==> src/rtl/bundle_sched_if.sv <==
// Handshake/bus bundle between the bundling sequencer and its neighbours.
// master: core array / DMA side driver; slave: bundle_sched.
interface bundle_sched_if #(
  parameter int NCORE = 4,
  parameter int CNT_W = 30
);
  logic             start;
  logic [CNT_W-1:0] item_num;
  logic [NCORE-1:0] core_valid;
  logic [NCORE-1:0] core_ready;
  logic [NCORE-1:0] store;
  logic             cnt_clr;
  logic             tmp_even;
  logic             stream_v;
  logic             out_valid;
  logic             out_ready;
  logic             busy;
  logic             done;
  logic [31:0]      perf_cycles;

  modport master (
    output start, item_num, core_valid, out_ready,
    input  core_ready, store, cnt_clr, tmp_even,
    input  stream_v, out_valid, busy, done, perf_cycles
  );

  modport slave (
    input  start, item_num, core_valid, out_ready,
    output core_ready, store, cnt_clr, tmp_even,
    output stream_v, out_valid, busy, done, perf_cycles
  );
endinterface

==> src/rtl/bundle_sched.sv <==
// Bundling sequencer: clears the majority-counter bank, grants core results
// into it, injects the even-count tie-break, strobes the output register and
// holds a valid/ready handshake downstream.
// Ports: clk, rst (async, active-high), bus (bundle_sched_if.slave).
// Optional: BUNDLE_SCHED_PERF_EN builds the per-bundle cycle counter.
module bundle_sched #(
  parameter int NCORE = 4,
  parameter int CNT_W = 30,
  parameter int LAT   = 1
) (
  input logic           clk,
  input logic           rst,
  bundle_sched_if.slave bus
);

  typedef enum logic [2:0] {
    IDLE, CLEAR, ACCUM, TIE, WAIT, CAPT, HOLD, FIN
  } state_t;

  // Where to go once accumulation (and tie) is finished.
  localparam state_t     POST_TIE = (LAT == 0) ? CAPT : WAIT;
  localparam logic [3:0] LAT_LAST = 4'((LAT == 0) ? 0 : LAT - 1);

  state_t           state_q, state_d;
  logic [CNT_W-1:0] remaining_q, remaining_d;
  logic             even_q, even_d;
  logic [3:0]       wait_cnt_q, wait_cnt_d;

  logic cnt_clr_q;
  logic tmp_even_q;
  logic stream_v_q;
  logic out_valid_q;
  logic busy_q;
  logic done_q;

  logic [NCORE-1:0] store;
  logic [CNT_W-1:0] ngrant;

  // Lowest index first, never more grants than items still owed.
  always_comb begin
    store  = '0;
    ngrant = '0;
    if (state_q == ACCUM) begin
      for (int i = 0; i < NCORE; i++) begin
        if (bus.core_valid[i] && (ngrant < remaining_q)) begin
          store[i] = 1'b1;
          ngrant   = ngrant + CNT_W'(1);
        end
      end
    end
  end

  always_comb begin
    state_d     = state_q;
    remaining_d = remaining_q;
    even_d      = even_q;
    wait_cnt_d  = wait_cnt_q;
    unique case (state_q)
      IDLE: begin
        if (bus.start) begin
          if (bus.item_num == '0) begin
            state_d = FIN;
          end else begin
            remaining_d = bus.item_num;
            even_d      = ~bus.item_num[0];
            state_d     = CLEAR;
          end
        end
      end
      CLEAR: state_d = ACCUM;
      ACCUM: begin
        remaining_d = remaining_q - ngrant;
        if (remaining_d == '0) begin
          state_d = even_q ? TIE : POST_TIE;
        end
      end
      TIE: state_d = POST_TIE;
      WAIT: begin
        if (wait_cnt_q == LAT_LAST) begin
          wait_cnt_d = '0;
          state_d    = CAPT;
        end else begin
          wait_cnt_d = wait_cnt_q + 4'd1;
        end
      end
      CAPT: state_d = HOLD;
      HOLD: begin
        if (out_valid_q && bus.out_ready) begin
          state_d = FIN;
        end
      end
      FIN:     state_d = IDLE;
      default: state_d = IDLE;
    endcase
  end

  // Outputs are registered off the next state so they line up with it.
  always_ff @(posedge clk or posedge rst) begin
    if (rst) begin
      state_q     <= IDLE;
      remaining_q <= '0;
      even_q      <= 1'b0;
      wait_cnt_q  <= '0;
      cnt_clr_q   <= 1'b0;
      tmp_even_q  <= 1'b0;
      stream_v_q  <= 1'b0;
      out_valid_q <= 1'b0;
      busy_q      <= 1'b0;
      done_q      <= 1'b0;
    end else begin
      state_q     <= state_d;
      remaining_q <= remaining_d;
      even_q      <= even_d;
      wait_cnt_q  <= wait_cnt_d;
      cnt_clr_q   <= (state_d == CLEAR);
      tmp_even_q  <= (state_d == TIE);
      stream_v_q  <= (state_d == CAPT);
      out_valid_q <= (state_d == HOLD);
      busy_q      <= (state_d != IDLE);
      done_q      <= (state_d == FIN);
    end
  end

  assign bus.store      = store;
  assign bus.core_ready = store;
  assign bus.cnt_clr    = cnt_clr_q;
  assign bus.tmp_even   = tmp_even_q;
  assign bus.stream_v   = stream_v_q;
  assign bus.out_valid  = out_valid_q;
  assign bus.busy       = busy_q;
  assign bus.done       = done_q;

`ifdef BUNDLE_SCHED_PERF_EN
  logic [31:0] perf_cnt_q, perf_cnt_d;
  logic [31:0] perf_q, perf_d;

  // Counts every non-IDLE cycle, FIN included, saturating.
  always_comb begin
    perf_cnt_d = perf_cnt_q;
    perf_d     = perf_q;
    if (state_q == IDLE) begin
      perf_cnt_d = '0;
    end else if (perf_cnt_q != '1) begin
      perf_cnt_d = perf_cnt_q + 32'd1;
    end
    if (state_q == FIN) begin
      perf_d = perf_cnt_d;
    end
  end

  always_ff @(posedge clk or posedge rst) begin
    if (rst) begin
      perf_cnt_q <= '0;
      perf_q     <= '0;
    end else begin
      perf_cnt_q <= perf_cnt_d;
      perf_q     <= perf_d;
    end
  end

  assign bus.perf_cycles = perf_q;
`else
  assign bus.perf_cycles = '0;
`endif

endmodule

==> src/flat_wrapper.sv <==
// flat-port wrapper written by rule: the top's interface ports become plain ports
module bundle_sched_flat 
#(
  parameter int NCORE = 4,
  parameter int CNT_W = 30,
  parameter int LAT   = 1
)
  (clk, rst, bus_start, bus_item_num, bus_core_valid, bus_out_ready, bus_core_ready, bus_store, bus_cnt_clr, bus_tmp_even, bus_stream_v, bus_out_valid, bus_busy, bus_done, bus_perf_cycles);
  bundle_sched_if #(.NCORE(NCORE), .CNT_W(CNT_W)) bus_i ();
  input logic clk;
  input logic rst;
  input wire logic [$bits(bus_i.start)-1:0] bus_start;
  input wire logic [$bits(bus_i.item_num)-1:0] bus_item_num;
  input wire logic [$bits(bus_i.core_valid)-1:0] bus_core_valid;
  input wire logic [$bits(bus_i.out_ready)-1:0] bus_out_ready;
  output wire logic [$bits(bus_i.core_ready)-1:0] bus_core_ready;
  output wire logic [$bits(bus_i.store)-1:0] bus_store;
  output wire logic [$bits(bus_i.cnt_clr)-1:0] bus_cnt_clr;
  output wire logic [$bits(bus_i.tmp_even)-1:0] bus_tmp_even;
  output wire logic [$bits(bus_i.stream_v)-1:0] bus_stream_v;
  output wire logic [$bits(bus_i.out_valid)-1:0] bus_out_valid;
  output wire logic [$bits(bus_i.busy)-1:0] bus_busy;
  output wire logic [$bits(bus_i.done)-1:0] bus_done;
  output wire logic [$bits(bus_i.perf_cycles)-1:0] bus_perf_cycles;
  assign bus_i.start = bus_start;
  assign bus_i.item_num = bus_item_num;
  assign bus_i.core_valid = bus_core_valid;
  assign bus_i.out_ready = bus_out_ready;
  assign bus_core_ready = bus_i.core_ready;
  assign bus_store = bus_i.store;
  assign bus_cnt_clr = bus_i.cnt_clr;
  assign bus_tmp_even = bus_i.tmp_even;
  assign bus_stream_v = bus_i.stream_v;
  assign bus_out_valid = bus_i.out_valid;
  assign bus_busy = bus_i.busy;
  assign bus_done = bus_i.done;
  assign bus_perf_cycles = bus_i.perf_cycles;
  bundle_sched #(.NCORE(NCORE), .CNT_W(CNT_W), .LAT(LAT)) u_core (.clk(clk), .rst(rst), .bus(bus_i));
endmodule
==> config.mk <==
export PLATFORM = ihp-sg13g2
export DESIGN_NAME = bundle_sched_flat
export DESIGN_NICKNAME = d
export VERILOG_FILES = /design/src/rtl/bundle_sched_if.sv /design/src/rtl/bundle_sched.sv /design/src/flat_wrapper.sv
export SDC_FILE = /design/constraint.sdc
export NUM_CORES = 1
export LEC_CHECK = 0
export CAP_MARGIN = 15
export CORE_MARGIN = 18
export CORE_UTILIZATION = 68
export DETAILED_ROUTE_END_ITERATION = 12
export DONT_BUFFER_PORTS = 1
export PLACE_DENSITY = 0.87
export REMOVE_ABC_BUFFERS = 1
export SYNTH_ARGS = -nofsm -noshare
export SYNTH_HDL_FRONTEND = slang
export SYNTH_SLANG_ARGS = --single-unit
export TNS_END_PERCENT = 5
==> constraint.sdc <==
create_clock -name clk -period 4.6 [get_ports clk]
set_input_delay 0.23 -clock clk [delete_from_list [all_inputs] [get_ports clk]]
set_output_delay 0.23 -clock clk [all_outputs]
set_load 0.05 [all_outputs]
# [Word level (Yosys, flattened, before mapping)]
# Cells that the tools add are included.
[classes] addsub=5 magnitude_cmp=4 n_eq_ne=14 bitwise=2 mux=24 reduce_logical=13
[ops] cell="$mux W30" count=9
[ops] cell="$add A30 B1 Y30 const B" count=3
[ops] cell="$lt A30 B30 Y1" count=3
[ops] cell="$logic_not A30 Y1" count=2
[ops] cell="$pmux W30 S2" count=1
[ops] cell="$lt A1 B30 Y1 const A" count=1
[ops] cell="$sub A30 B30 Y30" count=1
[ops] cell="$pmux W3 S8" count=1
[ops] cell="$eq A3 B3 Y1 const B" count=7
[ops] cell="$mux W3" count=6
[ops] cell="$eq A3 B2 Y1 const B" count=3
[ops] cell="$mux W4" count=2
[ops] cell="$eq A3 B1 Y1 const B" count=2
[ops] cell="$reduce_and A3 Y1" count=2
[ops] cell="$logic_and A1 B1 Y1" count=5
[ops] cell="$mux W1" count=5
[ops] cell="$add A4 B1 Y4 const B" count=1
[ops] cell="$logic_not A4 Y1" count=1
[ops] cell="$ne A2 B2 Y1 const B" count=2
[ops] cell="$logic_not A3 Y1" count=1
[ops] cell="$reduce_bool A3 Y1" count=1
[ops] cell="$not A1 Y1" count=2
[ops] cell="$reduce_bool A2 Y1" count=1
[totals] input_bits=38 out_inout_bits=46 wordCells=72 regBits=44

# [Logic depth before layout (Yosys ltp)]
# Gate-level depths: netlist (run 1).
[logic_depth] ltp_word=21 depth_mapped=12 mapped_depth_nobuf=10

# [Worst setup path before layout (run 1)]
# Ideal clock, no wire load.
[synth_path] path_type="register -> register" from="register u_core.remaining_q[7]" to="register u_core.out_valid_q (netlist: u_core.bus.out_valid)" t_required_ns=4.477 t_arrival_ns=1.916 path_buffers=1 setup_time_ns=0.123 period_less_slack_ns=2.039 path_slack_ns=2.561 stages_incl_launch_ff=12 cell_sequence="dfrbpq_1 or4_1 nor4_2 buf_4 nand2_2 o21ai_1 xnor2_1 nand3_1 a21oi_1 nor4_2 a221oi_1 nor2b_1"
[synth_between] elab_chain_len=21 word_cells_on_any_way=24 classes_between="add/sub (4); order compare (4); eq/ne (1); mux (10); reduce/logical (5)"
[synth_lines] element="start: declaration" line="bundle_sched.sv:25" source="logic [CNT_W-1:0] remaining_q, remaining_d;"
[synth_lines] element="start signal: assignment" line="bundle_sched.sv:112" source="remaining_q <= remaining_d;"
[synth_lines] element="$lt A1 B30 Y1" line="bundle_sched.sv:45" source="if (bus.core_valid[i] && (ngrant < remaining_q)) begin"
[synth_lines] element="$logic_and A1 B1 Y1" line="bundle_sched.sv:45"
[synth_lines] element="$mux W1" line="bundle_sched.sv:45"
[synth_lines] element="$mux W30" line="bundle_sched.sv:43" source="if (state_q == ACCUM) begin"
[synth_lines] element="$lt A30 B30 Y1" line="bundle_sched.sv:45"
[synth_lines] element="$logic_and A1 B1 Y1" line="bundle_sched.sv:45"
[synth_lines] element="$mux W30" line="bundle_sched.sv:45"
[synth_lines] element="$mux W30" line="bundle_sched.sv:43"
[synth_lines] element="[... 5 more ...]"
[synth_lines] element="$logic_and A1 B1 Y1" line="bundle_sched.sv:45"
[synth_lines] element="$mux W30" line="bundle_sched.sv:45"
[synth_lines] element="$mux W30" line="bundle_sched.sv:43"
[synth_lines] element="$sub A30 B30 Y30 *" line="bundle_sched.sv:72" source="remaining_d = remaining_q - ngrant;"
[synth_lines] element="$logic_not A30 Y1 *" line="bundle_sched.sv:73" source="if (remaining_d == '0) begin"
[synth_lines] element="$mux W3 *" line="bundle_sched.sv:73"
[synth_lines] element="$pmux W3 S8 *" line="bundle_sched.sv:58" source="unique case (state_q)"
[synth_lines] element="$eq A3 B3 Y1 *" line="bundle_sched.sv:118" source="out_valid_q <= (state_d == HOLD);"
[synth_lines] element="end signal: assignment" line="bundle_sched.sv:118"
[synth_lines] element="end: declaration" line="bundle_sched.sv:32" source="logic out_valid_q;"
# Mark *: on every way between the ends. The rest lies on a longest branch, timed or not. The select of a mux whose other input is x is not followed.
# A chain may end at the register's enable or synchronous reset.

# [Worst setup path after layout (run 1)]
[layout_path] from="register u_core.remaining_q[7]" to="register u_core.remaining_q[14]"
[layout_between] elab_chain_len=18 word_cells_on_any_way=21 classes_between="add/sub (4); order compare (4); mux (9); reduce/logical (4)"
[layout_lines] element="$lt A1 B30 Y1" line="bundle_sched.sv:45"
[layout_lines] element="$logic_and A1 B1 Y1" line="bundle_sched.sv:45"
[layout_lines] element="$mux W1" line="bundle_sched.sv:45"
[layout_lines] element="$mux W30" line="bundle_sched.sv:43"
[layout_lines] element="$lt A30 B30 Y1" line="bundle_sched.sv:45"
[layout_lines] element="$logic_and A1 B1 Y1" line="bundle_sched.sv:45"
[layout_lines] element="$mux W30" line="bundle_sched.sv:45"
[layout_lines] element="$mux W30" line="bundle_sched.sv:43"
[layout_lines] element="[... 2 more ...]"
[layout_lines] element="$mux W30" line="bundle_sched.sv:45"
[layout_lines] element="$mux W30" line="bundle_sched.sv:43"
[layout_lines] element="$lt A30 B30 Y1" line="bundle_sched.sv:45"
[layout_lines] element="$logic_and A1 B1 Y1" line="bundle_sched.sv:45"
[layout_lines] element="$mux W30" line="bundle_sched.sv:45"
[layout_lines] element="$mux W30" line="bundle_sched.sv:43"
[layout_lines] element="$sub A30 B30 Y30 *" line="bundle_sched.sv:72"
[layout_lines] element="$pmux W30 S2 *" line="bundle_sched.sv:58"
# Marked as above.

==> results of run 1 <==
==> logic make-up (layout without fill, tap and decap cells) <==
logic type                after synthesis  after routing  share of synthesized area (%)
buffers and inverters                  75             61                           9.29
other                                   1             32                          0.133
xor gates and xnor gates                7              7                           1.86
DFF                                    44             44                           39.5
AOI/OAI and AO/OA                      88             88                           16.8
and+or+nand+nor                       186            186                           31.4
muxes                                   3              3                          0.998
==> final cells by class <==
class / count / area (um2) / share of cell area (%)
Clock buffer: 9 / 131 / 2.32
Clock inverter: 4 / 21.8 / 0.387
Inverter: 26 / 142 / 2.52
Multi-Input combinational cell: 284 / 2780 / 49.5
Sequential cell: 44 / 2160 / 38.3
Tie cell: 32 / 232 / 4.13
Timing Repair Buffer: 22 / 160 / 2.84
==> state kept, by name, summed over array words and instances, names as in the netlist <==
name	cells
u_core.bus.busy	1
u_core.bus.cnt_clr	1
u_core.bus.done	1
u_core.bus.out_valid	1
u_core.bus.stream_v	1
u_core.bus.tmp_even	1
u_core.even_q	1
u_core.remaining_q	30
u_core.state_q	3
u_core.wait_cnt_q	4
==> metal layers <==
| layer | part of all wire (%) | track usage, % | vias up |
|---|---|---|---|
| Metal5 | 0.11 | 0 | - |
| Metal4 | 5.0 | 0 | 2 |
| Metal3 | 44 | 15.8 | 122 |
| Metal2 | 50 | 26.8 | 1350 |
| Metal1 | - | - | 1432 |
==> where the power goes <==
group	internal (W)	total (W)	switching (W)
clock	0.0000745	0.000159	0.0000842
sequential	0.000572	0.000611	0.0000389
combinational	0.0000654	0.000207	0.000142
==> worst paths after layout <==
path                                             from                      to  slack (ps)
max in group asynchronous                         rst  u_core.remaining_q[23]        3640
min in group asynchronous                         rst    u_core.wait_cnt_q[3]         220
worst min-delay path                  bus_item_num[0]           u_core.even_q          90
worst min register to register          u_core.even_q           u_core.even_q         300
worst max register to register  u_core.remaining_q[7]  u_core.remaining_q[14]        1870
worst max-delay path            u_core.remaining_q[7]  u_core.remaining_q[14]        1870
==> synthesized netlist by cell type (2+ instances only) <==
cell	n	area share [%]
and3_1	6	1.4
nor2_1	37	4.9
nor2b_1	3	0.50
nand3_1	20	3.3
nand4_1	7	1.4
buf_1	47	6.3
a21o_1	6	1.4
nand2b_1	11	1.8
or2_1	2	0.33
nand3b_1	6	1.4
nor3_1	16	2.7
a221oi_1	12	3.2
dfrbpq_1	44	40
inv_1	26	2.6
a21oi_1	21	3.5
or3_1	4	0.93
nor4_1	13	2.6
and2_1	12	2.0
and4_1	3	0.80
nor4_2	2	0.80
mux2_1	3	1.0
or4_1	4	1.1
nand2_1	39	5.2
o21ai_1	33	5.5
xnor2_1	7	1.9
a22oi_1	15	3.0
==> through the flow <==
stage / setup WS [ps] / cell area, um2 / util, %
2_1_floorplan: 2350 / 5310 / -
3_3_place_gp: 2130 / 5470 / 70.5
3_5_place_dp: 1980 / 5470 / 70.5
4_1_cts: 1950 / 5620 / 72.5
5_1_grt: 1710 / 5620 / 72.5
6_report: 1870 / 5620 / 72.5
==> flow_summary.ini, run 1 <==
[clock_tree]
insertion_delay_ps = 230
cts_root_buf = buf_4
holdBufCountCts = 0
cts-resized-gates = 0
clk_path_buf_depth = 2
clock-sinks = 44
cts_tree = built
post-cts-setup-buffers = 0
htreeDepth = 3
numCtsBuffers = 9
clkTransAtPathRegs_ps = 40

[setup_path]
worstPathCellList = or4_1 > nor4_2 > buf_1 > nand2_2 > o21ai_1 > xnor2_1 > nand3_1 > a21oi_2 > buf_1 > buf_1 > nand3b_1 > a21oi_1 > nand2b_1
cp_slowest_cell = nor4_2
critPathMaxStageDelay_ps = 300
critPathMostFrequentCell = buf_1
crit_type = reg -> reg
required_ps = 4710
critPathBufInv = 3
worstSetupPathDepth = 13
start_kind = register
worst_ep_arrival_time_ps = 2850
path_max_fanout = 8
crit_family = simple AND/OR/NAND/NOR gates
cp-end-kind = register
rr_worst_depth = 13

[cells_and_area]
syn_to_final_growth_pct = 3.16
final_cell_mix = dfrbpq_1 (44), nand2_1 (39), nor2_1 (37)
layout-drive-gt1-share_pct = 3.09
stdcell_count = 421
diodes = 0
nets = 457
mostFrequentLayoutCell = dfrbpq_1
fill_cells = 401

[die]
fp.dieW_um = 126
die_h_um = 126
taps = 0
ioPinCount = 84
num_rows = 23
start_util_pct = 70.2
core-area_mm2 = 0.00776
dieArea_mm2 = 0.0158

[grt]
track_usage_pct = 10.3
overflow = 0
antenna_found_initial = 0
grt_pass1_wl_um = 18200
grt_pass1_vias = 2839
grt_max_degree = 9

[timing]
slew_violations = 0
finClkSkew_ps = 6.72
period_minus_slack_ps = 2730
worst_pin_slew_ps = 1280
hold_viol = 0
drv_fanout = 0
tns_ps = 0
max-slew-margin-rel_pct = 49.0
fin_crit_sh_pct = 59.4
holdWs_ps = 91.1
rsz0062_at_grt = no
fmax_mhz = 366
setup_violations = 0

[power_and_ir_drop]
power_leakage_nw = 151
power_density_mw_per_mm2 = 174
ir_worst_vdd_v = 0.00194
power.total_w = 0.000977

[logic_synthesis]
yosysUniqueCellTypes = 31
syn_area_mm2 = 0.00545
synth.avg_cell_area_um2 = 13.5
synth.ff_latch_count = 44
synth_ff_type = dfrbpq_1
synth_cells = 404
yosysWarnings = 1
yosysSeqAreaShare_pct = 39.5

[detailed_routing]
drc = 0
first_pass_iters = 5
wl_metal3_um = 5100
vias = 2906
metal2Wirelength_um = 5800
dr_wl_metal4_um = 573
ant_nets = 0
drt_iter0_drc = 254
viasPerCell = 6.90
wl_um = 11500
wl_per_cell_um = 27.3

[worst_hold_path]
min_delay_path_depth = 1
hold_path.class = in -> reg

[placed_design]
dp.cells = 408
place.gp.congestion = 0.555
io_buffers = 0
hpwlAfterDp_um = 9380

[run]
max-cap-violations = 0

[run_status]
status = finished, final reports clean
Power figures use the tool's default switching activity.
==> run 2: changes to the inputs <==
--- a/config.mk
+++ b/config.mk
@@ -7,10 +7,10 @@
 export LEC_CHECK = 0
 export CAP_MARGIN = 15
 export CORE_MARGIN = 18
-export CORE_UTILIZATION = 68
+export CORE_UTILIZATION = 57
 export DETAILED_ROUTE_END_ITERATION = 12
 export DONT_BUFFER_PORTS = 1
-export PLACE_DENSITY = 0.87
+export PLACE_DENSITY = 0.78
 export REMOVE_ABC_BUFFERS = 1
 export SYNTH_ARGS = -nofsm -noshare
 export SYNTH_HDL_FRONTEND = slang
==> constraint.sdc (replaced) <==
create_clock -name clk -period 2.3 [get_ports clk]
set_input_delay 0.115 -clock clk [delete_from_list [all_inputs] [get_ports clk]]
set_output_delay 0.115 -clock clk [all_outputs]
set_load 0.05 [all_outputs]
==> run 2 against run 1 <==
Net effect:
- flip-flop and latch count unchanged
- worst hold slack worse by 77 ps
- sequential power is 98% higher
- routed wire length rose by 0.30%
- final cell count is 5.9% higher
- clock skew down 1.8 ps
- cell area rose by 4.2%
- largest cell class unchanged
==> flow_summary.ini, run 2 (synthesis results as in run 1) <==
[timing]
drv_fanout = 0
max-slew-margin-rel_pct = 82.4
fin_crit_sh_pct = 94.7
worst_pin_slew_ps = 442
period_minus_slack_ps = 2180
hold_viol = 0
finClkSkew_ps = 4.93
layout_setup_ws_ps = 122
fmax_mhz = 459
setup_violations = 0
tns_ps = 0
holdWs_ps = 13.8
slew_violations = 0

[clock_tree]
numCtsBuffers = 9
cts_root_buf = buf_4
clock-sinks = 44
clkTransAtPathRegs_ps = 40
htreeDepth = 3
cts_tree = built
insertion_delay_ps = 230
clk_path_buf_depth = 2

[setup_path]
critPathMaxStageDelay_ps = 270
cp_slowest_cell = or4_1
crit_type = reg -> reg
path_max_fanout = 7
r2r-start = u_core.remaining_q[8]
cp-end-kind = register
crit_start = u_core.remaining_q[8]
required_ps = 2400
worstPathCellList = or4_1 > nor4_2 > buf_2 > a21o_1 > nand3_1 > buf_1 > a221oi_1 > buf_1 > a21oi_2 > buf_2 > nand2_1 > mux2_1 > o21ai_1
worst_ep_arrival_time_ps = 2280
start_kind = register

[detailed_routing]
first_pass_iters = 4
ant_nets = 0
viasPerCell = 6.63
drt_iter0_drc = 224
vias = 2957
wl_per_cell_um = 25.8
drc = 0
wl_um = 11500

[cells_and_area]
stdcell_area_mm2 = 0.00586
regMostFlops = u_core.remaining_q
mostFrequentLayoutCell = dfrbpq_1
largest_reg_flops = 30
seqCellArea_mm2 = 0.00216
multi_input_area_mm2 = 0.00278
fill_cells = 494
syn_to_final_growth_pct = 7.52
final_cell_mix = dfrbpq_1 (44), nand2_1 (39), buf_1 (39)
fin_util_pct = 63.7
diodes = 0
layout-drive-gt1-share_pct = 3.59
nets = 482
top_regs = u_core.remaining_q: 30 flops, u_core.wait_cnt_q: 4 flops, u_core.state_q: 3 flops

[die]
taps = 0
start_util_pct = 59.2
core-area_mm2 = 0.00921
num_rows = 25
die_h_um = 134
ioPinCount = 84
dieArea_mm2 = 0.0179
fp.dieW_um = 134

[run]
max-cap-violations = 0

[grt]
track_usage_pct = 9.08
grt_pass1_wl_um = 18500
antenna_found_initial = 0
grt_max_degree = 9
grt_pass1_vias = 2914
overflow = 0

[run_status]
status = finished, final reports clean

[placed_design]
hpwlAfterDp_um = 9380
place_area_mm2 = 0.00558
dp_slack_ps = 8.50
io_buffers = 0
place.gp.congestion = 0.513

[worst_hold_path]
hold_path.class = in -> reg
hold_path.startpoint = bus_item_num[28]

[power_and_ir_drop]
power_leakage_nw = 232
power_density_mw_per_mm2 = 340
ir_worst_vdd_v = 0.00344
run 2: changes by cell type in the layout (fill, tap and decap cells not counted), sizes merged:
cell,change
buf,+20
dlygate4sd3,+5
run 2: power by group:
part           total (W)  switching (W)  internal [W]
logic           0.000465       0.000306      0.000159
registers        0.00121      0.0000683       0.00114
clock network   0.000315       0.000166      0.000149
run 2: critical path, delay by kind of cell, from the launching register on:
| kind | cells | cell delay (ps) |
|---|---|---|
| mux | 1 | 170 |
| buf+inv | 4 | 540 |
| flops | 1 | 200 |
| simple gates | 4 | 600 |
| compound gates | 4 | 550 |
run 2: stage by stage:
step                total power [W]  instances
floorplan                   0.00153        386
finish                      0.00199        446
global placement            0.00164        423
global route                0.00208        446
CTS                         0.00198        441
detailed placement          0.00166        423
run 2: worst paths after layout:
check	to	slack (ps)	cells after the start
worst min-delay path	u_core.remaining_q[28]	10	2
min in group asynchronous	u_core.remaining_q[7]	180	1
max in group asynchronous	u_core.remaining_q[27]	1590	3
worst max-delay path	u_core.remaining_q[9]	120	13
worst max register to register	u_core.remaining_q[9]	120	13
worst min register to register	u_core.even_q	290	2
run 2: area by class of cell:
cell class / instances / area share [%]
Inverter: 26 / 2.41
Timing Repair Buffer: 47 / 6.78
Multi-Input combinational cell: 284 / 47.5
Clock inverter: 4 / 0.371
Sequential cell: 44 / 36.8
Tie cell: 32 / 3.96
Clock buffer: 9 / 2.23
run 2: timing repair:
item / 4_1_cts / 5_1_grt
setup buffers: 1 / 4
hold endpoints to repair: 4 / 1
pin swaps: 1 / 7
gates resized for setup: 0 / 2
setup endpoints to repair: 1 / 28
hold buffers: 4 / 1
run 2: metal layers:
| layer | up-vias | global-route usage, % | wire (um) |
|---|---|---|---|
| Metal1 | 1477 | - | - |
| Metal2 | 1372 | 22.5 | 5590 |
| Metal3 | 106 | 14.8 | 5360 |
| Metal4 | 2 | 0 | 562 |
| Metal5 | - | 0 | 14 |
